This design was run with modified .lib files in place of the original ASAP7 PDK's. Gate delays, capacitances and power were changed (see the excerpt below), so these are not the results of the original ASAP7. The PDK's .lef, .gds and wire RC files are unchanged.

==> config.mk <==
export PLATFORM = asap7
export DESIGN_NAME = tagged_fetch_unit
export DESIGN_NICKNAME = d
export VERILOG_FILES = /design/src/rtl/tagged_fetch_unit.sv
export SDC_FILE = /design/constraint.sdc
export NUM_CORES = 1
export LEC_CHECK = 0
export ABC_CLOCK_PERIOD_IN_PS = 1060
export BUFFER_PORTS_ARGS = -buffer_cell BUFx2_ASAP7_75t_R
export CELL_PAD_IN_SITES_DETAIL_PLACEMENT = 2
export CELL_PAD_IN_SITES_GLOBAL_PLACEMENT = 2
export CORE_ASPECT_RATIO = 1.4
export CORE_UTILIZATION = 44
export CORNER = TC
export CTS_BUF_LIST = BUFx2_ASAP7_75t_R
export CTS_CLUSTER_SIZE = 8
export DETAILED_ROUTE_END_ITERATION = 8
export PLACE_DENSITY_LB_ADDON = 0.1
export SYNTH_ARGS = -nofsm -noshare
export SYNTH_HDL_FRONTEND = slang
export SYNTH_SLANG_ARGS = --single-unit
export TC_NLDM_LIB_FILES = /design/modified/asap7sc7p5t_AO_RVT_TT_nldm_211120.lib /design/modified/asap7sc7p5t_INVBUF_RVT_TT_nldm_220122.lib /design/modified/asap7sc7p5t_OA_RVT_TT_nldm_211120.lib /design/modified/asap7sc7p5t_SIMPLE_RVT_TT_nldm_211120.lib /design/modified/asap7sc7p5t_SEQ_RVT_TT_nldm_220123.lib
==> constraint.sdc <==
# times in ps, capacitances in fF
create_clock -name CLK -period 1060 [get_ports CLK]
set_input_delay 212 -clock CLK [delete_from_list [all_inputs] [get_ports CLK]]
set_output_delay 212 -clock CLK [all_outputs]
set_load 1 [all_outputs]
==> src/rtl/tagged_fetch_unit.sv <==
// rtl/tagged_fetch_unit.sv - fetch stage with BTB/2-bit predictor, return stack and fetch queue
module tagged_fetch_unit #(
  parameter logic [15:0] PC_RESET_VAL = 16'h0,
  parameter int PC_W = 14,
  parameter int BTB_ENTRIES = 8,
  parameter int RAS_DEPTH = 4,
  parameter int FQ_DEPTH = 4,
  localparam int LB = $clog2(BTB_ENTRIES),
  localparam int LR = $clog2(RAS_DEPTH),
  localparam int LQ = $clog2(FQ_DEPTH)
) (
  input  logic            CLK,
  input  logic            RST,
  input  logic            upd_valid,
  input  logic [PC_W-1:0] upd_PC,
  input  logic [PC_W-1:0] upd_target,
  input  logic            upd_taken,
  input  logic            take_resolved,
  input  logic [PC_W-1:0] resolved_PC,
  input  logic [LR-1:0]   resolved_RAS_ptr,
  input  logic [LR:0]     resolved_RAS_cnt,
  input  logic            icache_hit,
  input  logic [31:0]     icache_load,
  output logic            icache_REN,
  output logic [31:0]     icache_addr,
  output logic            icache_halt,
  input  logic            core_control_halt,
  output logic            fq_valid,
  input  logic            fq_ready,
  output logic [31:0]     fq_instr,
  output logic [PC_W-1:0] fq_PC,
  output logic [PC_W-1:0] fq_nPC,
  output logic [2*LR:0]   fq_RAS_ckpt
);
  localparam logic [5:0] OP_RTYPE = 6'h00;
  localparam logic [5:0] OP_J     = 6'h02;
  localparam logic [5:0] OP_JAL   = 6'h03;
  localparam logic [5:0] OP_BEQ   = 6'h04;
  localparam logic [5:0] OP_BNE   = 6'h05;
  localparam logic [5:0] FN_JR    = 6'h08;

  logic [PC_W-1:0]    pc;
  logic               halted;
  logic               btb_valid  [BTB_ENTRIES];
  logic [PC_W-LB-1:0] btb_tag    [BTB_ENTRIES];
  logic [PC_W-1:0]    btb_target [BTB_ENTRIES];
  logic [1:0]         btb_state  [BTB_ENTRIES];
  logic [PC_W-1:0]    ras_mem    [RAS_DEPTH];
  logic [LR-1:0]      ras_ptr;
  logic [LR:0]        ras_cnt;
  logic [31:0]        fqm_instr  [FQ_DEPTH];
  logic [PC_W-1:0]    fqm_pc     [FQ_DEPTH];
  logic [PC_W-1:0]    fqm_npc    [FQ_DEPTH];
  logic [2*LR:0]      fqm_ckpt   [FQ_DEPTH];
  logic [LQ-1:0]      fq_head, fq_tail;
  logic [LQ:0]        fq_count;

  logic [5:0]      opcode, funct;
  logic            is_br, is_j, is_jal, is_jr;
  logic [LB-1:0]   idx, uidx;
  logic            btb_hit, upd_match;
  logic [PC_W-1:0] pc_inc, ras_top, npc;
  logic [LR-1:0]   ras_top_ptr;
  logic            fq_full, push_go, pop_go;

  assign opcode      = icache_load[31:26];
  assign funct       = icache_load[5:0];
  assign is_br       = (opcode == OP_BEQ) || (opcode == OP_BNE);
  assign is_jal      = (opcode == OP_JAL);
  assign is_j        = (opcode == OP_J) || is_jal;
  assign is_jr       = (opcode == OP_RTYPE) && (funct == FN_JR);
  assign idx         = pc[LB-1:0];
  assign uidx        = upd_PC[LB-1:0];
  assign btb_hit     = btb_valid[idx] && (btb_tag[idx] == pc[PC_W-1:LB]);
  assign upd_match   = btb_valid[uidx] && (btb_tag[uidx] == upd_PC[PC_W-1:LB]);
  assign pc_inc      = pc + PC_W'(1);
  // ras_ptr names the next free slot, so the top of stack sits one below it
  assign ras_top_ptr = ras_ptr - LR'(1);
  assign ras_top     = ras_mem[ras_top_ptr];

  always_comb begin
    npc = pc_inc;
    if (is_br) begin
      if (btb_hit && btb_state[idx][1]) npc = btb_target[idx];
    end else if (is_j) begin
      npc = icache_load[PC_W-1:0];
    end else if (is_jr) begin
      if (ras_cnt != '0) npc = ras_top;
    end
  end

  assign fq_full     = (fq_count == (LQ+1)'(FQ_DEPTH));
  assign fq_valid    = (fq_count != '0);
  assign icache_REN  = ~halted & ~fq_full;
  assign icache_addr = 32'({pc, 2'b00});
  assign icache_halt = halted;
  assign push_go     = icache_hit & icache_REN & ~take_resolved;
  assign pop_go      = fq_valid & fq_ready & ~take_resolved;

  assign fq_instr    = fqm_instr[fq_head];
  assign fq_PC       = fqm_pc[fq_head];
  assign fq_nPC      = fqm_npc[fq_head];
  assign fq_RAS_ckpt = fqm_ckpt[fq_head];

  always_ff @(posedge CLK) begin
    if (RST) begin
      pc       <= PC_W'(PC_RESET_VAL[15:2]);
      halted   <= 1'b0;
      ras_ptr  <= '0;
      ras_cnt  <= '0;
      fq_head  <= '0;
      fq_tail  <= '0;
      fq_count <= '0;
      for (int i = 0; i < BTB_ENTRIES; i++) begin
        btb_valid[i] <= 1'b0;
        btb_state[i] <= 2'b01;
      end
    end else begin
      if (upd_valid) begin
        btb_valid[uidx]  <= 1'b1;
        btb_tag[uidx]    <= upd_PC[PC_W-1:LB];
        btb_target[uidx] <= upd_target;
        if (!upd_match)
          btb_state[uidx] <= upd_taken ? 2'b10 : 2'b01;
        else if (upd_taken && btb_state[uidx] != 2'b11)
          btb_state[uidx] <= btb_state[uidx] + 2'b01;
        else if (!upd_taken && btb_state[uidx] != 2'b00)
          btb_state[uidx] <= btb_state[uidx] - 2'b01;
      end
      if (core_control_halt) halted <= 1'b1;
      if (take_resolved) begin
        pc       <= resolved_PC;
        ras_ptr  <= resolved_RAS_ptr;
        ras_cnt  <= resolved_RAS_cnt;
        fq_head  <= '0;
        fq_tail  <= '0;
        fq_count <= '0;
      end else begin
        if (push_go) begin
          pc                 <= npc;
          fqm_instr[fq_tail] <= icache_load;
          fqm_pc[fq_tail]    <= pc;
          fqm_npc[fq_tail]   <= npc;
          fqm_ckpt[fq_tail]  <= {ras_ptr, ras_cnt};
          fq_tail            <= fq_tail + LQ'(1);
          if (is_jal) begin
            ras_mem[ras_ptr] <= pc_inc;
            ras_ptr          <= ras_ptr + LR'(1);
            if (ras_cnt != (LR+1)'(RAS_DEPTH)) ras_cnt <= ras_cnt + (LR+1)'(1);
          end else if (is_jr && ras_cnt != '0) begin
            ras_ptr <= ras_top_ptr;
            ras_cnt <= ras_cnt - (LR+1)'(1);
          end
        end
        if (pop_go) fq_head <= fq_head + LQ'(1);
        case ({push_go, pop_go})
          2'b10:   fq_count <= fq_count + (LQ+1)'(1);
          2'b01:   fq_count <= fq_count - (LQ+1)'(1);
          default: fq_count <= fq_count;
        endcase
      end
    end
  end
endmodule
==> asap7_excerpts/config.mk <==
# Excerpt of asap7/config.mk
# A value set with ?= is a default, which the design's own settings replace.
export DONT_USE_CELLS          = *x1p*_ASAP7* *xp*_ASAP7*
export DONT_USE_CELLS          += SDF* ICG*
export IO_PLACER_H             ?= M4
export IO_PLACER_V             ?= M5
export PLACE_DENSITY ?= 0.60
export MIN_ROUTING_LAYER       ?= M2
export MIN_CLK_ROUTING_LAYER   ?= M4
export MAX_ROUTING_LAYER       ?= M7
==> asap7_excerpts/tech.lef <==
# Excerpt of asap7/lef/asap7_tech_1x_201209.lef
LAYER M2
  TYPE ROUTING ;
  DIRECTION HORIZONTAL ;
  WIDTH 0.018 ;
  PITCH 0.045 0.036 ;
END M2
LAYER M3
  TYPE ROUTING ;
  DIRECTION VERTICAL ;
  PITCH 0.036 ;
  WIDTH 0.018 ;
END M3
LAYER M4
  TYPE ROUTING ;
  DIRECTION HORIZONTAL ;
  PITCH 0.048 ;
  WIDTH 0.024 ;
END M4
LAYER M5
  TYPE ROUTING ;
  DIRECTION VERTICAL ;
  PITCH 0.048 ;
  WIDTH 0.024 ;
END M5
LAYER M6
  TYPE ROUTING ;
  DIRECTION HORIZONTAL ;
  PITCH 0.064 ;
  WIDTH 0.032 ;
END M6
LAYER M7
  TYPE ROUTING ;
  DIRECTION VERTICAL ;
  PITCH 0.064 ;
  WIDTH 0.032 ;
  TYPE ROUTING ;
  DIRECTION VERTICAL ;
END M7
# Excerpt of asap7/lef/asap7sc7p5t_28_R_1x_220121a.lef
SITE asap7sc7p5t
  CLASS CORE ;
  SIZE 0.054 BY 0.270 ;
END asap7sc7p5t
==> asap7_excerpts/setRC.tcl <==
# Excerpt of asap7/setRC.tcl
# kohm/um and fF/um, for estimates until the routed wires are extracted.
set_layer_rc -layer M2 -resistance 4.62311E-02 -capacitance 1.84542E-01
set_layer_rc -layer M3 -resistance 3.63251E-02 -capacitance 1.53955E-01
set_layer_rc -layer M4 -resistance 2.03083E-02 -capacitance 1.89434E-01
set_layer_rc -layer M5 -resistance 1.93005E-02 -capacitance 1.71593E-01
set_layer_rc -layer M6 -resistance 1.18619E-02 -capacitance 1.76146E-01
set_layer_rc -layer M7 -resistance 1.25311E-02 -capacitance 1.47030E-01
set_wire_rc -signal -resistance 3.23151E-02 -capacitance 1.73323E-01
set_wire_rc -clock -resistance 5.13971E-02 -capacitance 1.44549E-01
==> asap7_excerpts/modified/cells.lib <==
/* Modified .lib (not the original ASAP7 values) */
/* Excerpt of the modified library that the flow read. Cells: for some kinds of gate, the type with
   the most total area after synthesis of the first run. Some cells of the worst setup path after
   synthesis of the first run are included. Delay tables are given for some arcs of that path, cut
   to the rows and columns near its slews and loads. Of an arc's conditions, only those that set its
   delay on the path are kept. The other tables are samples, cut to their first index points. Units
   and nominal conditions, the same in each file, are given once. Everything else is left out. */
/* /design/modified/asap7sc7p5t_AO_RVT_TT_nldm_211120.lib (modified) */
library (asap7sc7p5t_AO_RVT_TT_nldm_211120) {
  delay_model : table_lookup;
  capacitive_load_unit (1,ff);
  leakage_power_unit : "1pW";
  time_unit : "1ps";
  voltage_unit : "1V";
  nom_voltage : 0.7;
  lu_table_template (delay_template_7x7_x1) {
    variable_1 : input_net_transition;
    variable_2 : total_output_net_capacitance;
  }
  power_lut_template (power_template_7x7_x1) {
    variable_1 : input_transition_time;
    variable_2 : total_output_net_capacitance;
  }
  cell (AO21x1_ASAP7_75t_R) {
    area : 0.08748;
    leakage_power () {
      value : 150.453;
    }
    pin (Y) {
      direction : output;
      function : "(A1 * A2) + (B)";
      timing () {
        related_pin : "B";
        timing_sense : positive_unate;
        timing_type : combinational;
        when : "(!A1 * A2)";
        cell_rise (delay_template_7x7_x1) {
          index_1 ("5, 10, 20");
          index_2 ("0.72, 1.44, 2.88");
          values ( \
            "11.1386, 13.6372, 18.3663", \
            "12.5668, 15.0703, 19.8107", \
            "14.9712, 17.4823, 22.2323" \
          );
        }
      }
      internal_power () {
        related_pin : "B";
        when : "(!A1 * !A2)";
        rise_power (power_template_7x7_x1) {
          index_1 ("5, 10, 20");
          index_2 ("0.72, 1.44");
          values ( \
            "0.0929862, 0.0967159", \
            "0.089159, 0.092678", \
            "0.0854091, 0.0883749" \
          );
        }
      }
    }
    pin (A1) {
      direction : input;
      capacitance : 0.422579;
    }
    pin (A2) {
      direction : input;
      capacitance : 0.433215;
    }
    pin (B) {
      direction : input;
      capacitance : 0.43376;
    }
  }
}
/* /design/modified/asap7sc7p5t_INVBUF_RVT_TT_nldm_220122.lib (modified) */
library (asap7sc7p5t_INVBUF_RVT_TT_nldm_211120) {
  lu_table_template (delay_template_7x7_x1) {
    variable_1 : input_net_transition;
    variable_2 : total_output_net_capacitance;
  }
  power_lut_template (power_template_7x7_x1) {
    variable_1 : input_transition_time;
    variable_2 : total_output_net_capacitance;
  }
  cell (BUFx2_ASAP7_75t_R) {
    area : 0.0729;
    leakage_power () {
      value : 150.069;
    }
    pin (Y) {
      direction : output;
      function : "A";
      internal_power () {
        related_pin : "A";
        rise_power (power_template_7x7_x1) {
          index_1 ("5, 10, 20");
          index_2 ("1.44, 2.88");
          values ( \
            "0.156414, 0.163894", \
            "0.153133, 0.159992", \
            "0.146305, 0.150683" \
          );
        }
      }
    }
    pin (A) {
      direction : input;
      capacitance : 0.443452;
    }
  }
  cell (BUFx4f_ASAP7_75t_R) {
    area : 0.11664;
    pin (Y) {
      direction : output;
      function : "A";
      timing () {
        related_pin : "A";
        timing_sense : positive_unate;
        timing_type : combinational;
        cell_fall (delay_template_7x7_x1) {
          index_1 ("10, 20");
          index_2 ("2.88, 5.76");
          values ( \
            "24.985, 28.7658", \
            "29.5939, 33.4636" \
          );
        }
      }
    }
    pin (A) {
      direction : input;
      capacitance : 0.833478;
    }
  }
  cell (INVx1_ASAP7_75t_R) {
    area : 0.04374;
    leakage_power () {
      value : 101.806;
    }
    pin (Y) {
      direction : output;
      function : "!A";
      timing () {
        related_pin : "A";
        timing_sense : negative_unate;
        timing_type : combinational;
        cell_rise (delay_template_7x7_x1) {
          index_1 ("5, 10");
          index_2 ("0.72, 1.44, 2.88");
          values ( \
            "5.45665, 7.77459, 12.3046", \
            "6.87249, 9.17656, 13.6772" \
          );
        }
      }
    }
    pin (A) {
      direction : input;
      capacitance : 0.551736;
    }
  }
}
/* /design/modified/asap7sc7p5t_OA_RVT_TT_nldm_211120.lib (modified) */
library (asap7sc7p5t_OA_RVT_TT_nldm_211120) {
  lu_table_template (delay_template_7x7_x1) {
    variable_1 : input_net_transition;
    variable_2 : total_output_net_capacitance;
  }
  cell (OA211x2_ASAP7_75t_R) {
    area : 0.11664;
    leakage_power () {
      value : 248.76;
    }
    pin (Y) {
      direction : output;
      function : "(A1 * B * C) + (A2 * B * C)";
      timing () {
        related_pin : "A2";
        timing_sense : positive_unate;
        timing_type : combinational;
        cell_rise (delay_template_7x7_x1) {
          index_1 ("10, 20");
          index_2 ("1.44, 2.88");
          values ( \
            "21.8243, 25.1759", \
            "24.2924, 27.6692" \
          );
        }
      }
    }
    pin (A1) {
      direction : input;
      capacitance : 0.429521;
    }
    pin (A2) {
      direction : input;
      capacitance : 0.454879;
    }
    pin (B) {
      direction : input;
      capacitance : 0.346555;
    }
    pin (C) {
      direction : input;
      capacitance : 0.35592;
    }
  }
}
/* /design/modified/asap7sc7p5t_SIMPLE_RVT_TT_nldm_211120.lib (modified) */
library (asap7sc7p5t_SIMPLE_RVT_TT_nldm_211120) {
  lu_table_template (delay_template_7x7_x1) {
    variable_1 : input_net_transition;
    variable_2 : total_output_net_capacitance;
  }
  cell (AND2x2_ASAP7_75t_R) {
    area : 0.08748;
    leakage_power () {
      value : 229.173;
    }
    pin (Y) {
      direction : output;
      function : "(A * B)";
    }
    pin (A) {
      direction : input;
      capacitance : 0.343161;
    }
    pin (B) {
      direction : input;
      capacitance : 0.373689;
    }
  }
  cell (AND5x1_ASAP7_75t_R) {
    area : 0.11664;
    pin (Y) {
      direction : output;
      function : "(A * B * C * D * E)";
      timing () {
        related_pin : "B";
        timing_sense : positive_unate;
        timing_type : combinational;
        cell_rise (delay_template_7x7_x1) {
          index_1 ("5, 10, 20");
          index_2 ("5.76, 11.52, 23.04");
          values ( \
            "65.205, 92.0287, 144.099", \
            "66.4715, 93.2928, 145.345", \
            "69.0349, 95.8621, 147.944" \
          );
        }
      }
    }
    pin (A) {
      direction : input;
      capacitance : 0.365972;
    }
    pin (B) {
      direction : input;
      capacitance : 0.33204;
    }
    pin (C) {
      direction : input;
      capacitance : 0.331381;
    }
    pin (D) {
      direction : input;
      capacitance : 0.332403;
    }
    pin (E) {
      direction : input;
      capacitance : 0.358567;
    }
  }
  cell (FAx1_ASAP7_75t_R) {
    area : 0.20412;
    leakage_power () {
      value : 195.214;
    }
    pin (CON) {
      direction : output;
      function : "(!A * !B) + (!A * !CI) + (!B * !CI)";
      timing () {
        related_pin : "A";
        timing_sense : negative_unate;
        timing_type : combinational;
        cell_rise (delay_template_7x7_x1) {
          index_1 ("5, 10");
          index_2 ("0.72, 1.44, 2.88");
          values ( \
            "23.1209, 29.9033, 43.3939", \
            "25.0468, 31.8939, 45.368" \
          );
        }
      }
    }
    pin (SN) {
      direction : output;
      function : "(A * B * !CI) + (A * !B * CI) + (!A * B * CI) + (!A * !B * !CI)";
    }
    pin (A) {
      direction : input;
      capacitance : 1.73561;
    }
    pin (B) {
      direction : input;
      capacitance : 1.89687;
    }
    pin (CI) {
      direction : input;
      capacitance : 1.41974;
    }
  }
  cell (NAND2x1_ASAP7_75t_R) {
    area : 0.08748;
    leakage_power () {
      value : 156.013;
    }
    pin (Y) {
      direction : output;
      function : "(!A) + (!B)";
    }
    pin (A) {
      direction : input;
      capacitance : 1.01989;
    }
    pin (B) {
      direction : input;
      capacitance : 1.02004;
    }
  }
  cell (NAND3x1_ASAP7_75t_R) {
    area : 0.16038;
    pin (Y) {
      direction : output;
      function : "(!A) + (!B) + (!C)";
      timing () {
        related_pin : "C";
        timing_sense : negative_unate;
        timing_type : combinational;
        cell_rise (delay_template_7x7_x1) {
          index_1 ("10, 20");
          index_2 ("0.72, 1.44");
          values ( \
            "12.1491, 14.5019", \
            "14.9576, 17.2058" \
          );
        }
      }
    }
    pin (A) {
      direction : input;
      capacitance : 1.33239;
    }
    pin (B) {
      direction : input;
      capacitance : 1.29814;
    }
    pin (C) {
      direction : input;
      capacitance : 1.24424;
    }
  }
  cell (NOR2x1_ASAP7_75t_R) {
    area : 0.08748;
    leakage_power () {
      value : 94.3722;
    }
    pin (Y) {
      direction : output;
      function : "(!A * !B)";
      timing () {
        related_pin : "A";
        timing_sense : negative_unate;
        timing_type : combinational;
        cell_rise (delay_template_7x7_x1) {
          index_1 ("5, 10");
          index_2 ("0.72, 1.44");
          values ( \
            "10.8255, 14.098", \
            "12.5793, 15.8777" \
          );
        }
      }
    }
    pin (A) {
      direction : input;
      capacitance : 0.941278;
    }
    pin (B) {
      direction : input;
      capacitance : 0.956149;
    }
  }
  cell (OR3x1_ASAP7_75t_R) {
    area : 0.08748;
    leakage_power () {
      value : 105.702;
    }
    pin (Y) {
      direction : output;
      function : "(A) + (B) + (C)";
    }
    pin (A) {
      direction : input;
      capacitance : 0.449547;
    }
    pin (B) {
      direction : input;
      capacitance : 0.420327;
    }
    pin (C) {
      direction : input;
      capacitance : 0.420544;
    }
  }
  cell (OR4x1_ASAP7_75t_R) {
    area : 0.10206;
    pin (Y) {
      direction : output;
      function : "(A) + (B) + (C) + (D)";
      timing () {
        related_pin : "B";
        timing_sense : positive_unate;
        timing_type : combinational;
        cell_fall (delay_template_7x7_x1) {
          index_1 ("10, 20, 40");
          index_2 ("0.72, 1.44");
          values ( \
            "31.4661, 35.0963", \
            "33.4073, 37.0277", \
            "37.5374, 41.1457" \
          );
        }
      }
    }
    pin (A) {
      direction : input;
      capacitance : 0.453093;
    }
    pin (B) {
      direction : input;
      capacitance : 0.41941;
    }
    pin (C) {
      direction : input;
      capacitance : 0.416311;
    }
    pin (D) {
      direction : input;
      capacitance : 0.431096;
    }
  }
  cell (TIELOx1_ASAP7_75t_R) {
    area : 0.04374;
    leakage_power () {
      value : 1.97015;
    }
    pin (L) {
      direction : output;
      function : "0";
    }
  }
  cell (XNOR2x2_ASAP7_75t_R) {
    area : 0.16038;
    leakage_power () {
      value : 366.632;
    }
    pin (Y) {
      direction : output;
      function : "(A * B) + (!A * !B)";
      timing () {
        related_pin : "A";
        timing_sense : positive_unate;
        timing_type : combinational;
        when : "B";
        cell_rise (delay_template_7x7_x1) {
          index_1 ("5, 10");
          index_2 ("1.44, 2.88, 5.76");
          values ( \
            "26.1426, 30.5545, 38.1312", \
            "27.521, 31.9323, 39.5105" \
          );
        }
      }
    }
    pin (A) {
      direction : input;
      capacitance : 0.690585;
    }
    pin (B) {
      direction : input;
      capacitance : 0.667647;
    }
  }
}
/* /design/modified/asap7sc7p5t_SEQ_RVT_TT_nldm_220123.lib (modified) */
library (asap7sc7p5t_SEQ_RVT_TT_nldm_220123) {
  lu_table_template (delay_template_7x7) {
    variable_1 : input_net_transition;
    variable_2 : total_output_net_capacitance;
  }
  power_lut_template (passive_power_template_7x1) {
    variable_1 : input_transition_time;
  }
  cell (DFFHQNx1_ASAP7_75t_R) {
    area : 0.2916;
    leakage_power () {
      value : 289.469;
    }
    pin (QN) {
      direction : output;
      function : "IQN";
      timing () {
        related_pin : "CLK";
        timing_sense : non_unate;
        timing_type : rising_edge;
        cell_rise (delay_template_7x7) {
          index_1 ("5, 10, 20");
          index_2 ("0.72, 1.44, 2.88");
          values ( \
            "34.6953, 38.3013, 44.1742", \
            "35.9724, 39.5824, 45.4566", \
            "38.3835, 41.9946, 47.8681" \
          );
        }
      }
    }
    pin (CLK) {
      direction : input;
      capacitance : 0.41302;
      internal_power () {
        when : "(!D * !QN)";
        fall_power (passive_power_template_7x1) {
          index_1 ("5, 10");
          values ( \
            "0.642697, 0.638854" \
          );
        }
      }
    }
    pin (D) {
      direction : input;
      capacitance : 0.486175;
    }
    ff (IQN,IQNN) {
      clocked_on : "CLK";
      next_state : "!D";
    }
  }
}
(results with the modified .lib)
# Word level (Yosys, flattened, before mapping)
# Memories as Yosys holds them, arrays and structs flattened. A register that Yosys moved wholly into a read port is not among the register bits.
# Index checks and enable logic that the tools add are counted.
# totals
regBits,27
ram_bits,540
mem_count,9
# classes
n_addsub,11
eq_ne,13
muxes,71
bitwise,10
n_reduce_logical,22
# mem_list
memory,depth,width,read_ports,rd_ports_with_merged_regs,wr,line,rtl
fqm_instr,4,32,1,1,1,51,logic [31:0] fqm_instr [FQ_DEPTH];
btb_target,8,14,1,1,1,46,logic [PC_W-1:0] btb_target [BTB_ENTRIES];
btb_tag,8,11,2,1,1,45,logic [PC_W-LB-1:0] btb_tag [BTB_ENTRIES];
fqm_npc,4,14,1,1,1,53,logic [PC_W-1:0] fqm_npc [FQ_DEPTH];
fqm_pc,4,14,1,1,1,52,logic [PC_W-1:0] fqm_pc [FQ_DEPTH];
ras_mem,4,14,1,0,1,48,logic [PC_W-1:0] ras_mem [RAS_DEPTH];
+3 memories,n/a,n/a,n/a,n/a,n/a,n/a,
# ops
op,n
$mux W14,7
$mux W3,15
$mux W1,32
$mux W2,16
$eq A11 B11 Y1,2
$add A14 B1 Y14 const B,1
$eq A6 B2 Y1 const B,2
$eq A6 B3 Y1 const B,2
$reduce_bool A3 Y1,3
$add A2 B1 Y2 const B,4
$logic_and A1 B1 Y1,7
$add A3 B1 Y3 const B,2
$eq A6 B4 Y1 const B,1
$logic_not A6 Y1,1
$pmux W3 S2,1
$reduce_bool A2 Y1,3
$sub A3 B1 Y3 const B,2
$and A1 B1 Y1,5
$reduce_or A2 Y1,2
$sub A2 B1 Y2 const B,2
$eq A3 B3 Y1 const B,1
$ne A3 B2 Y1 const B,1
$ne A3 B3 Y1 const B,1
$not A1 Y1,3
other kinds (9),11

# Logic depth before layout (Yosys ltp)
# Gate-level depths: netlist of the first run.
# An unclocked memory read counts as a cell.
# logic_depth
ltp_word,12
mapped_depth,14
ltp_nobuf,11

# Worst setup path before layout of the first run
# No wires, ideal clock.
# synth_timing
path_kind,input -> register
from,input port upd_PC[2]
to,memory btb_state[7][1]
setup_ps,12.2
arrival_time_ps,532.9
t_required_ps,1047.8
path_slack_ps,514.9
path_stages,12
n_path_buf,4
path_cell_list,BUFx6f BUFx4f OR4x1 OA211x2 NAND3x1 AND5x1 AND5x2 OA211x2 BUFx6f OA211x2 AO21x1 BUFx3
# synth_rtl
item,line,rtl
"start, declared",15,"input logic [PC_W-1:0] upd_PC,"
"end, declared",47,logic [1:0] btb_state [BTB_ENTRIES];

# The excerpt's cells in the synthesized netlist of the first run
# synth_cell_usage
lib_cell,n,area_um2
DFFHQNx1,572,166.795
BUFx2,694,50.593
AO21x1,576,50.388
NAND2x1,363,31.755
NOR2x1,312,27.294
OA211x2,231,26.944
AND2x2,165,14.434
INVx1,330,14.434
OR3x1,97,8.486
XNOR2x2,23,3.689
OR4x1,22,2.245
NAND3x1,3,0.481
FAx1,1,0.204
AND5x1,1,0.117
BUFx4f,1,0.117
TIELOx1,1,0.044
types not in the excerpt (28),562,63.890
all cells,3954,461.909

# Worst setup path after synthesis of the first run, arc by arc
# No wires, ideal clock.
# synth_launch
path_kind,input -> register
input_arrival_ps,212.0
# synth_path_arcs
lib_cell,arc,edges,input_slew_ps,output_load_fF,cell_delay_ps,t_out_ps
BUFx6f,A to Y,fall to fall,0.0,5.09,20.3,232.3
BUFx4f,A to Y,fall to fall,13.5,4.64,28.9,261.3
OR4x1,B to Y,fall to fall,16.1,0.34,30.7,292.0
OA211x2,B to Y,fall to fall,10.1,2.73,32.8,324.8
NAND3x1,C to Y,fall to rise,16.2,0.33,12.7,337.5
AND5x1,B to Y,rise to rise,12.8,0.67,43.5,381.0
AND5x2,B to Y,rise to rise,18.6,1.14,42.9,423.9
OA211x2,C to Y,rise to rise,17.7,3.43,28.5,452.4
BUFx6f,A to Y,rise to rise,18.5,6.55,28.7,481.1
OA211x2,A2 to Y,rise to rise,18.1,0.43,21.5,502.5
AO21x1,B to Y,rise to rise,8.3,0.52,11.4,513.9
BUFx3,A to Y,rise to rise,7.7,0.49,19.0,532.9
# synth_capture
arrival_time_ps,532.9
t_required_ps,1047.8
path_slack_ps,514.9

(results with the modified .lib)
==> out/metrics.yaml, run 1 <==
outcome:
  status: "completed"
detailed_routing:
  drtPass1Iterations: 5
  drt_iter0_drc: 506
  avgViaCountPerCell: 7.76
  ant_nets: 0
  totalWireLength_mm: 12.0
  wl_per_cell_um: 3.07
  drc: 0
  num_vias: 30324
cells_and_area:
  syn_to_final_growth_pct: -4.95
  fin_cells: 3909
  fillers: 6597
  drive_gt1_share_pct: 28.9
  num-nets-final: 3574
  diodes: 0
flow_run:
  maxCapViolCount: 0
synth:
  ys_types: 44
  synth_compound_area_share_pct: 24.6
  synth-seq-cells: 572
  yosys_warnings: 1
  synth_area_leaders: "DFFHQNx1 36%, BUFx2 11%, AO21x1 11%"
  syn_area_per_cell_um2: 0.117
  ys_seq_area_share_pct: 36.1
  synth_xor_area_share_pct: 1.30
  synth_comb_area_leader: "compound AO/OA/AOI/OAI gates"
  synth-simple-area-share_pct: 21.4
  async_flop_share_pct: 0
  netlist.area_leader.share_pct: 36.1
  synth_adder_area_share_pct: 0.0442
  synth_cells: 3954
  synthFlopType: "DFFHQNx1"
  syn_area_um2: 462
  yosysTopAreaCell: "DFFHQNx1"
sta:
  min_period_over_period_pct: 71.0
  tightest_slew_ps: 301
  maxSlewViolCount: 0
  min_period_ps: 753
  timing_hold_violations_final: 0
  relSlewSlack_pct: 5.90
  finalSetupTns_ps: 0
  rsz0062_at_grt: "no"
  fin_ws_ps: 307
  finClkSkew_ps: 19.3
  setup_viol: 0
  fmax_mhz: 1330
clock_network:
  path_clk_slew_ps: 30
  cts.sinks: 572
  htreeDepth: 3
  postCtsSetupBuffers: 0
  cts_buffers: 109
  clock_path_buffers: 3
  clockRootBuffer: "BUFx2"
  cts_resized: 0
  clk_latency_ps: 167
  postCtsHoldBufs: 0
  cts_tree: "done"
critical_path:
  start_kind: "flip-flop"
  arrival_ps: 541
  worstPathRequired_ps: 848
  critical_path.endpoint_type: "primary output"
  cp-endpoint: "fq_PC[0]"
  reg2reg_depth: 9
  cp_max_fo: 58
  critPathKind: "flip-flop to primary output"
  reg2reg_slack_ps: 402
  r2r_end: "fqm_npc[0][9]"
power:
  leakage_nw: 527
  power_w: 0.00167
  peakVddDrop_uv: 1380
  power_density_mw_per_mm2: 3800
floorplan:
  row_count: 141
  dieArea_mm2: 0.00119
  fp.dieW_um: 29.4
  initial_core_util_pct: 44.4
  ios: 187
  core_area_mm2: 0.00104
  die_h_um: 40.3
global_route:
  overflow: 0
  grt_max_degree: 94
  grt_pass1_wl_mm: 17.6
  grt_use_total_pct: 12.0
  grt_pass1_vias: 29936
place:
  place_ws_ps: 335
  hpwl_mm: 8.04
  gp_congestion: 0.549
  dp_cells: 3728
  io_buffers: 168
worst_hold_path:
  worstHoldPathType: "flip-flop to flip-flop"
## power by group
group | leakage [nW] | total, W | internal, W | switching [W]
clock | 14.2 | 0.000358 | 0.000138 | 0.000220
sequential | 161 | 0.000954 | 0.000885 | 0.0000689
combinational | 352 | 0.000355 | 0.000198 | 0.000156
total | 527 | 0.00167 | 0.00122 | 0.000445
## critical path, cell delays in order, from the launching register on
cell      delay, ps
DFFHQNx3         91
BUFx3           136
NOR2x1           35
AO21x1           23
AO21x1           17
BUFx2            27
## metal layers
| layer | global-route usage [%] | wire length, um |
|---|---|---|
| M7 | 0 | 9 |
| M6 | 0 | 0 |
| M3 | 27.6 | 6450 |
| M4 | 2.41 | 678 |
| M2 | 24.9 | 4560 |
| M5 | 2.74 | 310 |
## logic make-up (layout without fill, tap and decap cells)
kind of cell,Yosys count,count (layout)
xor+xnor,37,37
fa+ha+maj,1,1
other cells,1,18
buf+inv,1123,708
simple gates,1106,1106
flops,572,572
compound gates,1114,1114
## Yosys cell counts (all sizes together) (7+ instances only)
library cell	n
AND2	166
AND3	87
AND4	20
AO21	576
AO22	20
AO221	14
AO32	8
AOI21	26
AOI211	12
BUF	791
DFFHQN	572
INV	332
NAND2	363
NOR2	312
OA21	171
OA211	231
OA31	10
OAI21	28
OR2	23
OR3	97
OR4	22
OR5	7
XNOR2	27
XOR2	10
## cell type report
cell class	count	area, um2	share of cell area, %
Clock buffer	160	11.7	2.66
Multi-Input combinational cell	2258	219	49.8
Timing Repair Buffer	195	15.0	3.41
Clock inverter	21	1.25	0.286
Tie cell	18	0.787	0.179
Tap cell	353	10.3	2.34
Sequential cell	572	167	38.0
Inverter	332	14.6	3.32
## state kept, by name, summed over array words and instances, names as in the netlist, 8 cells and up, named ones only
| register | cells |
|---|---|
| fqm_pc | 56 |
| pc | 14 |
| fqm_ckpt | 20 |
| fqm_npc | 56 |
| fqm_instr | 128 |
| ras_mem | 56 |
| btb_target | 112 |
| btb_valid | 8 |
| btb_tag | 88 |
| btb_state | 16 |
## metrics by stage
| stage | util (%) | hold WS (ps) | area (um2) |
|---|---|---|---|
| 2_1_floorplan | - | 35.9 | 463 |
| 3_3_place_gp | 41.0 | 36.9 | 426 |
| 3_5_place_dp | 41.0 | 37.9 | 426 |
| 4_1_cts | 42.2 | 37.2 | 439 |
| 5_1_grt | 42.2 | 37.7 | 439 |
| 6_report | 42.2 | 37.0 | 439 |
## worst min-delay path by stage
| stage | startpoint | to | slack, ps | cells past startpoint |
|---|---|---|---|---|
| global placement | btb_target[3][12] | btb_target[3][12] | 37 | 1 |
| floorplan | btb_target[3][12] | btb_target[3][12] | 36 | 1 |
| global route | icache_load[23] | fqm_instr[1][23] | 38 | 2 |
| CTS | btb_target[3][12] | btb_target[3][12] | 37 | 1 |
| detailed placement | btb_target[3][12] | btb_target[3][12] | 38 | 1 |
| finish | btb_target[3][12] | btb_target[3][12] | 37 | 1 |
## layout by cell type (no fill, tap or decap), types with 4 or more instances in the layout
cell type,n
AND2x2,165
XOR2x2,10
AO22x1,20
NOR2x1,312
AND4x1,20
BUFx2,327
NAND2x1,363
DFFHQNx1,569
OR5x1,7
TIELOx1,18
AOI211x1,12
BUFx3,22
XNOR2x1,4
INVx2,20
OA31x2,10
OR2x2,23
AO32x1,8
OA21x2,171
BUFx6f,6
OAI22x1,4
AO221x1,14
AOI21x1,26
OA211x2,231
OR3x1,97
XNOR2x2,23
AND3x1,87
OAI21x1,28
INVx1,330
AOI22x1,4
OA22x2,5
OR4x1,22
AO21x1,576
Note: power is estimated with default switching activity, not from simulation.
==> run 2, diff against run 1 <==
--- a/config.mk
+++ b/config.mk
@@ -5,12 +5,12 @@
 export SDC_FILE = /design/constraint.sdc
 export NUM_CORES = 1
 export LEC_CHECK = 0
-export ABC_CLOCK_PERIOD_IN_PS = 1060
+export ABC_CLOCK_PERIOD_IN_PS = 760
 export BUFFER_PORTS_ARGS = -buffer_cell BUFx2_ASAP7_75t_R
 export CELL_PAD_IN_SITES_DETAIL_PLACEMENT = 2
 export CELL_PAD_IN_SITES_GLOBAL_PLACEMENT = 2
 export CORE_ASPECT_RATIO = 1.4
-export CORE_UTILIZATION = 44
+export CORE_UTILIZATION = 41
 export CORNER = TC
 export CTS_BUF_LIST = BUFx2_ASAP7_75t_R
 export CTS_CLUSTER_SIZE = 8
==> constraint.sdc (replaced) <==
# times in ps, capacitances in fF
create_clock -name CLK -period 760 [get_ports CLK]
set_input_delay 152 -clock CLK [delete_from_list [all_inputs] [get_ports CLK]]
set_output_delay 152 -clock CLK [all_outputs]
set_load 1 [all_outputs]
(results with the modified .lib)
==> run 2 against run 1 <==
Clock skew increased by 0.059 ps. Via count up 2.2%. Critical path type unchanged. Final cell count grew 3.2%. Sequential cell count stayed put.
==> out/metrics.yaml, run 2 (synthesis gave the netlist of run 1 again) <==
critical_path:
  path_delay_family: "buffers and inverters"
  reg2reg_depth: 9  # unchanged
  reg2reg_slack_ps: 209  # -193 ps
  critPathKind: "flip-flop to primary output"
  cp_slowest_stage_delay_ps: 104  # -32 ps
  arrival_ps: 541  # about the same
  cp_max_fo: 38  # -34%
  cp_cell_sequence: "INVx2 -> BUFx3 -> OA211x2 -> AO21x1 -> BUFx2"
  crit_path_top_delay_cell: "DFFHQNx1"
  critical_path.endpoint_type: "primary output"
  start_kind: "flip-flop"
  path_buf_inv: 3  # +1
  r2r_end: "pc[9]"
  worstPathRequired_ps: 608  # -240 ps
flow_run:
  maxCapViolCount: 0  # unchanged
global_route:
  grt_max_degree: 99  # +5.3%
  grt_pass1_wl_mm: 18.1  # +2.6%
  grt_pass1_vias: 30392  # +1.5%
  grt_use_total_pct: 11.5  # -0.52 points
  overflow: 0  # unchanged
detailed_routing:
  num_vias: 30998  # +2.2%
  drc: 0  # unchanged
  totalWireLength_mm: 12.4  # +3.3%
  drtPass1Iterations: 5  # unchanged
  ant_nets: 0  # unchanged
  avgViaCountPerCell: 7.69  # -0.92%
  wl_per_cell_um: 3.08  # +0.15%
  drt_iter0_drc: 582  # +15%
floorplan:
  dieArea_mm2: 0.00127  # +6.9%
  ios: 187  # unchanged
  initial_core_util_pct: 41.4  # -3.0 points
  die_h_um: 41.7  # +3.4%
  row_count: 146  # +3.5%
  fp.dieW_um: 30.4  # +3.3%
  core_area_mm2: 0.00112  # +7.2%
cells_and_area:
  top_regs: "fqm_instr x128, btb_target x112, btb_tag x88"
  fillers: 6976  # +5.7%
  drive_gt1_share_pct: 31.1  # +2.2 points
  final_area_um2: 449  # +2.2%
  num-nets-final: 3668  # +2.6%
  largest-register: "fqm_instr"
  largest_reg_flops: 128  # unchanged
  diodes: 0  # unchanged
  syn_to_final_growth_pct: -2.88
  fin_cells: 4033  # +3.2%
  layout.cells.most_common: "AO21x1"
  final_cell_mix: "576 x AO21x1, 569 x DFFHQNx1, 409 x BUFx2, 363 x NAND2x1, 329 x INVx1"
worst_hold_path:
  worstHoldPathCells: 4  # +3
  worstHoldPathType: "input port to flip-flop"
  hp-start: "resolved_PC[8]"
  min_to: "pc[8]"
clock_network:
  clock_path_buffers: 3  # unchanged
  path_clk_slew_ps: 29  # about the same
  cts_buffers: 111  # +1.8%
  cts.sinks: 572  # unchanged
  cts_tree: "done"
  postCtsSetupBuffers: 0  # unchanged
  clk_latency_ps: 167  # about the same
  clockRootBuffer: "BUFx2"
  htreeDepth: 3  # unchanged
sta:
  fin_ws_ps: 66.6  # -241 ps
  finalSetupTns_ps: 0  # unchanged
  tightest_slew_ps: 252  # -49.1 ps
  maxSlewViolCount: 0  # unchanged
  fmax_mhz: 1440
  timing_hold_violations_final: 0  # unchanged
  relSlewSlack_pct: 21.2  # +15 points
  min_period_over_period_pct: 91.2
  setup_viol: 0  # unchanged
  rsz0062_at_grt: "no"
  min_period_ps: 693
  finClkSkew_ps: 19.3  # +0.0592 ps
power:
  power.share.switching_pct: 26.8  # +0.073 points
  p_sw_w: 0.000633  # +42%
  intPower_w: 0.00173  # +42%
  pwr-share-seq_pct: 56.4  # -0.9 points
  power_density_mw_per_mm2: 5260  # +39%
  pwr-share-clk_pct: 22.3  # +0.8 points
  leakage_nw: 541  # +2.6%
  p_comb_share_pct: 21.3  # about the same
  peakVddDrop_uv: 1270  # -7.7%
outcome:
  status: "completed"
place:
  gp_congestion: 0.566  # +3.1%
  dp_cells: 3768  # +1.1%
  placed_cell_area_um2: 430  # +0.79%
  io_buffers: 168  # unchanged
  place_ws_ps: 140  # -195 ps
  hpwl_mm: 8.42  # +4.8%
-- run 2: cell types whose count changed in the layout (fill, tap and decap cells not counted), sizes merged --
| cell | previous run | this run |
|---|---|---|
| BUF | 355 | 464 |
| INV | 353 | 355 |
-- run 2: timing repair --
action                                  CTS  global route
hold buffers                             33            32
gates resized for setup                   1             0
endpoints found under the hold margin    58            88
endpoints found under the setup margin   11             0
-- run 2: routing by layer --
layer	vias to the layer above	wire, um	global-route usage [%]	part of all wire, %
M3	1039	6570	25.9	53
M5	2	280	2.36	2.3
M1	11809	-	-	-
M7	-	0	0	0
M4	241	671	2.39	5.4
M2	17905	4890	24.5	39
M6	2	0	0	0
-- run 2: cell type report --
cell class	count	area [um2]	share of cell area, %
clock inverter	23	1.43	0.319
inverter	332	14.6	3.25
multi-input combinational	2258	219	48.7
timing repair buffer	287	22.7	5.06
clock buffer	177	12.9	2.88
sequential	572	167	37.2
tap	366	10.7	2.38
tie	18	0.787	0.176
-- run 2: per-stage QoR --
step,power (W),utilization (%),hold WS [ps]
6_report,0.00236,40.2,31.4
5_1_grt,0.00245,40.2,0.267
4_1_cts,0.00237,40.0,0.452
3_5_place_dp,0.00187,38.5,37.3
3_3_place_gp,0.00186,38.5,37.1
2_1_floorplan,0.00190,-,35.9
-- run 2: how the worst max path moves through the flow --
stage | from | slack [ps] | depth (start not counted) | to
floorplan | upd_PC[2] | 275 | 12 | btb_state[7][1]
global placement | upd_PC[1] | 152 | 11 | btb_state[2][1]
detailed placement | upd_PC[1] | 140 | 11 | btb_state[3][1]
CTS | flip-flop | 48 | 5 | fq_RAS_ckpt[3]
global route | flip-flop | 17 | 5 | fq_RAS_ckpt[3]
finish | flip-flop | 67 | 5 | fq_RAS_ckpt[3]
-- run 2: worst reg2reg max path, delay by kind of cell, from the launching register on --
kind,cells,stage delay (ps)
AO/OA/AOI/OAI,3,148
AND/OR/NAND/NOR,4,196
buffers and inverters,1,67
XOR/XNOR,1,38
flip-flops,1,90
-- run 2: power groups by stage --
stage               Clock (W)  Sequential, W  Combinational [W]
finish               0.000527        0.00133           0.000503
global route         0.000576        0.00134           0.000533
CTS                  0.000538        0.00133           0.000504
floorplan                   0        0.00135           0.000543
detailed placement          0        0.00138           0.000498
global placement            0        0.00137           0.000488
